`src/rtl/half_pkg.sv`:
```
// ============================================================================
//  half_pkg
//  Shared half-precision types and scheduler state encoding.
//  Rev 1.0
// ============================================================================
`default_nettype none

package half_pkg;

    localparam int HALF_W = 16;

    typedef logic [HALF_W-1:0] half_t;

    typedef enum logic [1:0] {
        IDLE  = 2'd0,
        ISSUE = 2'd1,
        WAIT  = 2'd2,
        FIN   = 2'd3
    } sched_state_t;

endpackage

`default_nettype wire

```
`src/rtl/half_mat_vec_sched.sv`:
```
// ============================================================================
//  half_mat_vec_sched
//  Drives one shared half dot-product engine across all matrix rows (y = M*x).
//  Rev 1.0
// ============================================================================
`default_nettype none

module half_mat_vec_sched
    import half_pkg::*;
#(
    parameter int WIDTH   = 10,
    parameter int ROWS    = 4,
    parameter int TIMEOUT = 64
) (
    input  logic                              clk,
    input  logic                              rstn,
    input  logic                              start,
    input  half_t [ROWS-1:0][WIDTH-1:0]       matrix,
    input  half_t [WIDTH-1:0]                 vector,
    output logic                              busy,
    output logic                              done,
    output logic                              error,
    output half_t [ROWS-1:0]                  result,
    output logic                              dot_start,
    output half_t [WIDTH-1:0]                 dot_vector_a,
    output half_t [WIDTH-1:0]                 dot_vector_b,
    input  logic                              dot_done,
    input  half_t                             dot_c
);

    localparam int c_ROW_W   = $clog2(ROWS) + 1;
    localparam int c_IDX_W   = (ROWS > 1) ? $clog2(ROWS) : 1;
    localparam int c_TIMER_W = $clog2(TIMEOUT) + 1;

    localparam logic [c_ROW_W-1:0]   c_LAST_ROW = c_ROW_W'(ROWS - 1);
    localparam logic [c_TIMER_W-1:0] c_T_LIMIT  = c_TIMER_W'(TIMEOUT - 1);

    sched_state_t                     r_state;
    logic [c_ROW_W-1:0]               r_row;
    logic [c_TIMER_W-1:0]             r_timer;
    half_t [ROWS-1:0][WIDTH-1:0]      r_mat;
    half_t [WIDTH-1:0]                r_vec;
    half_t [ROWS-1:0]                 r_result;
    logic                             r_busy;
    logic                             r_done;
    logic                             r_error;
    logic                             r_dot_start;

    logic [c_IDX_W-1:0]               w_row_idx;

    assign w_row_idx = r_row[c_IDX_W-1:0];

    // dot_start, done and busy are set on the edge that enters the matching
    // state, so each is high for exactly the cycles spent in that state.
    always_ff @(posedge clk or negedge rstn) begin
        if (!rstn) begin
            r_state     <= IDLE;
            r_row       <= '0;
            r_timer     <= '0;
            r_mat       <= '0;
            r_vec       <= '0;
            r_result    <= '0;
            r_busy      <= 1'b0;
            r_done      <= 1'b0;
            r_error     <= 1'b0;
            r_dot_start <= 1'b0;
        end else begin
            r_dot_start <= 1'b0;
            r_done      <= 1'b0;
            case (r_state)
                IDLE: begin
                    if (start) begin
                        r_mat       <= matrix;
                        r_vec       <= vector;
                        r_result    <= '0;
                        r_error     <= 1'b0;
                        r_row       <= '0;
                        r_timer     <= '0;
                        r_busy      <= 1'b1;
                        r_dot_start <= 1'b1;
                        r_state     <= ISSUE;
                    end
                end
                ISSUE: begin
                    r_timer <= '0;
                    r_state <= WAIT;
                end
                WAIT: begin
                    r_timer <= r_timer + 1'b1;
                    // A completion in the final timeout cycle still counts.
                    if (dot_done) begin
                        r_result[w_row_idx] <= dot_c;
                        if (r_row == c_LAST_ROW) begin
                            r_done  <= 1'b1;
                            r_state <= FIN;
                        end else begin
                            r_row       <= r_row + 1'b1;
                            r_dot_start <= 1'b1;
                            r_state     <= ISSUE;
                        end
                    end else if (r_timer == c_T_LIMIT) begin
                        r_error <= 1'b1;
                        r_busy  <= 1'b0;
                        r_state <= IDLE;
                    end
                end
                FIN: begin
                    r_busy  <= 1'b0;
                    r_state <= IDLE;
                end
                default: begin
                    r_busy  <= 1'b0;
                    r_state <= IDLE;
                end
            endcase
        end
    end

    assign busy         = r_busy;
    assign done         = r_done;
    assign error        = r_error;
    assign result       = r_result;
    assign dot_start    = r_dot_start;
    assign dot_vector_a = r_mat[w_row_idx];
    assign dot_vector_b = r_vec;

endmodule

`default_nettype wire

```
`config.mk`:
```
export PLATFORM = ihp-sg13g2
export DESIGN_NAME = half_mat_vec_sched
export DESIGN_NICKNAME = d
export VERILOG_FILES = /design/src/rtl/half_pkg.sv /design/src/rtl/half_mat_vec_sched.sv
export SDC_FILE = /design/constraint.sdc
export NUM_CORES = 2
export LEC_CHECK = 0
export ABC_AREA = 1
export BUFFER_PORTS_ARGS = -buffer_cell sg13g2_buf_4
export CORE_AREA = 18 18 501 600
export DETAILED_ROUTE_END_ITERATION = 6
export DIE_AREA = 0 0 519 618
export PLACE_DENSITY = 0.43
export SLEW_MARGIN = 15
export SYNTH_ARGS = -nofsm -noshare
export SYNTH_HDL_FRONTEND = slang
export SYNTH_SLANG_ARGS = --single-unit
export TNS_END_PERCENT = 1
```
`constraint.sdc`:
```
create_clock -name clk -period 1.3 [get_ports clk]
set_input_delay 0.26 -clock clk [delete_from_list [all_inputs] [get_ports clk]]
set_output_delay 0.26 -clock clk [all_outputs]
set_load 0.01 [all_outputs]
```
==> results.md <==
- Syn nets: 3409
- Largest net degree at the start of global routing: 17
- Clock root buffer: buf_16
- Final setup viols: 164
- Switching power: 0.0318 W
- Final min period: 1.71 ns
- Crit path max fanout: 8
- Worst path arrival time: 1.45 ns
- Number of I/O port buffers: 1207
- Synth Warn #: 1
- Max Slew Vio Count: 0
- Post-Syn Instances: 2589
- Share of layout cells above drive strength 1: 35.9%
- Final hold viol count: 0
- Min-delay worst type: in2reg
- DIE WIDTH: 519 µm
- Crit. End Element: output pin
- TritonRoute pass-1 iters: 4
- RSZ-0062 raised after global routing: true
- Clk Latency, worst-skew pair: 0.38 ns
- GRT overflow: 0
- Outcome: complete, but fails checks
- Failing checks: fanout limit, setup timing
- Req. time, crit path: 1.04 ns
- Bufs on Longest Clock Path: 3
- Core Area: 0.279 mm²
- Leakage: 11800 nW
- Power Total: 0.128 W
- First-pass GRT wire length: 320000 µm
- GP Congestion: 0.671
- Mapped Area: 0.0668 mm²
- Setup Skew: 0.0122 ns
- Worst-Margin Slew: 0.269 ns
- Num CTS Buffers: 127
- Slew margin rel.: 89.3%
- Seq/Total Area, Yosys: 64.6%
- # DRC: 0
- DR iter-0 viols: 1279
- Tapcells: 0
- Sw frac: 24.8%
- Pwr Density: 1160 mW/mm²
- Via count: 29.9k
- DP HPWL: 192000 µm
- CTS tree: built
- Worst IR Drop VDD: 0.0362 V
- Final WL: 234000 µm
- Power share of the combinational group: 36.2%
- Pins over their fanout limit: 1
- Seq pwr share: 46.1%
- Nets: 5905
- Initial Util: 23.9%
- Most frequent cells in the layout: buf_4 (1262), dfrbpq_1 (878), dlygate4sd3_1 (802)
- Max Cap Viol: 0
- Final ANT Viol Nets: 0
- Die area: 0.321 mm²
- Clock share of power: 17.7%
- Clock-pin slew on the worst setup and hold paths: 0.03 ns
- Leading cell type in the layout, fill and taps excluded: buf_4
- Drt wl/cell: 46.0 µm
- Post-synth top flop: dfrbpq_1
- Fmax: 0.585 GHz
- Final setup margin: -0.410 ns
- Area delta synth->final: 65.2%
- Initial antenna violation count: 9
- Startpoint Class: register
- WS Path Type: reg2out
- Cell-internal power: 0.0964 W
- Placed cell count: 4152
- GRT Overall Usage: 9.21%
- Unique cell type count in the Yosys netlist: 25
- Tcrit/Tclk final: 132%
- Vias in the first global route: 34.2k
- Io pins: 1208
- Seq cells post-synth: 880
- CTS Sinks: 880
- FP Rows: 153
- Non-filler cells in the finished layout: 5086
- Mean Syn Cell Area: 25.8 µm²
- Die extent in y: 618 µm
- Via-per-instance ratio: 5.88
- H-tree levels: 4
-- registers in the layout, summed over array words and instances, names as in the netlist --
name	cells
busy	1
r_row	3
error	1
r_mat	640
r_state	2
dot_start	1
dot_vector_b	160
done	1
result	64
r_timer	7
-- cell usage after synthesis, types with 14 or more instances --
library cell / n / area (µm²)
dfrbpq_1: 880 / 43100
mux2_1: 800 / 14500
a22oi_1: 321 / 3480
nand2_1: 219 / 1590
buf_4: 79 / 1150
o21ai_1: 72 / 653
buf_2: 67 / 608
buf_1: 36 / 261
nand2_2: 21 / 229
nand3_1: 20 / 181
inv_1: 16 / 87.1
nor2_1: 15 / 109
buf_8: 14 / 330
-- cells by family after synthesis --
logic type | count (synthesis) | synth area share [%]
buf+inv | 223 | 4.02
compound gates | 400 | 6.31
simple gates | 286 | 3.34
flops | 880 | 64.6
mux | 800 | 21.7
-- worst paths after layout --
check / startpoint / end / slack [ns] / cells past startpoint
min: matrix[17] / r_mat[17] / 0.09 / 2
min in group asynchronous: rstn / r_mat[556] / 0.47 / 2
min reg2reg: result[14] / result[14] / 0.29 / 2
max in group asynchronous: rstn / dot_vector_b[77] / 0.24 / 6
max reg2reg: r_state[1] / result[54] / -0.02 / 11
max: r_row[0] / dot_vector_a[135] / -0.41 / 9
-- power by group through the flow --
| stage | sequential [W] | combinational [W] | clock [W] |
|---|---|---|---|
| 6_report | 0.0591 | 0.0465 | 0.0227 |
| 5_1_grt | 0.0601 | 0.0498 | 0.0240 |
| 4_1_cts | 0.0591 | 0.0464 | 0.0230 |
| 3_5_place_dp | 0.0592 | 0.0434 | 0 |
| 3_3_place_gp | 0.0593 | 0.0434 | 0 |
| 2_1_floorplan | 0.0582 | 0.0192 | 0 |
-- routing by layer --
metal | up-vias | routed length, µm | GRT usage [%]
Metal1 | 15200 | - | -
Metal2 | 14400 | 112000 | 20.2
Metal3 | 370 | 118000 | 16.7
Metal4 | 20 | 3960 | 0.227
Metal5 | - | 138 | 0
-- area by class of cell --
| class | instances | area (µm²) |
|---|---|---|
| repair buffers | 2567 | 40000 |
| multi-input cells | 1486 | 21200 |
| inverters | 23 | 161 |
| diodes | 1 | 5.44 |
| clock buffers | 129 | 5850 |
| flip-flops and latches | 880 | 43100 |
| fillers | 16300 | 169000 |
-- per-stage QoR --
stage | setup slack [ns] | setup TNS (ns) | hold slack, ns | instance area [µm²] | util (%)
2_1_floorplan | 0.195 | 0 | 0.248 | 66800 | -
4_1_cts | -0.628 | -87.02 | 0.00176 | 110000 | 39.4
6_report | -0.410 | -50.14 | 0.0938 | 110000 | 39.5
5_1_grt | -0.689 | -100.12 | 0.00663 | 110000 | 39.5
3_5_place_dp | -0.601 | -135.24 | 0.282 | 90500 | 32.4
3_3_place_gp | -0.248 | -133.12 | 0.282 | 90400 | 32.4
-- worst max-delay path, stage by stage (launching register included) --
cell,delay [ns]
dfrbpq_2,0.22
inv_2,0.04
nor2_2,0.13
buf_8,0.15
buf_8,0.10
buf_8,0.09
buf_8,0.07
a22oi_1,0.08
nand2_1,0.07
buf_4,0.10
-- timing repair --
action,in CTS,in global routing
endpoints found under the hold margin,804,0
endpoints found under the setup margin,374,283
hold buffers,802,0
pin swaps,9,8
gates resized for setup,89,45
setup buffers,2,0
No activity file was read; power rests on OpenSTA's default activity.
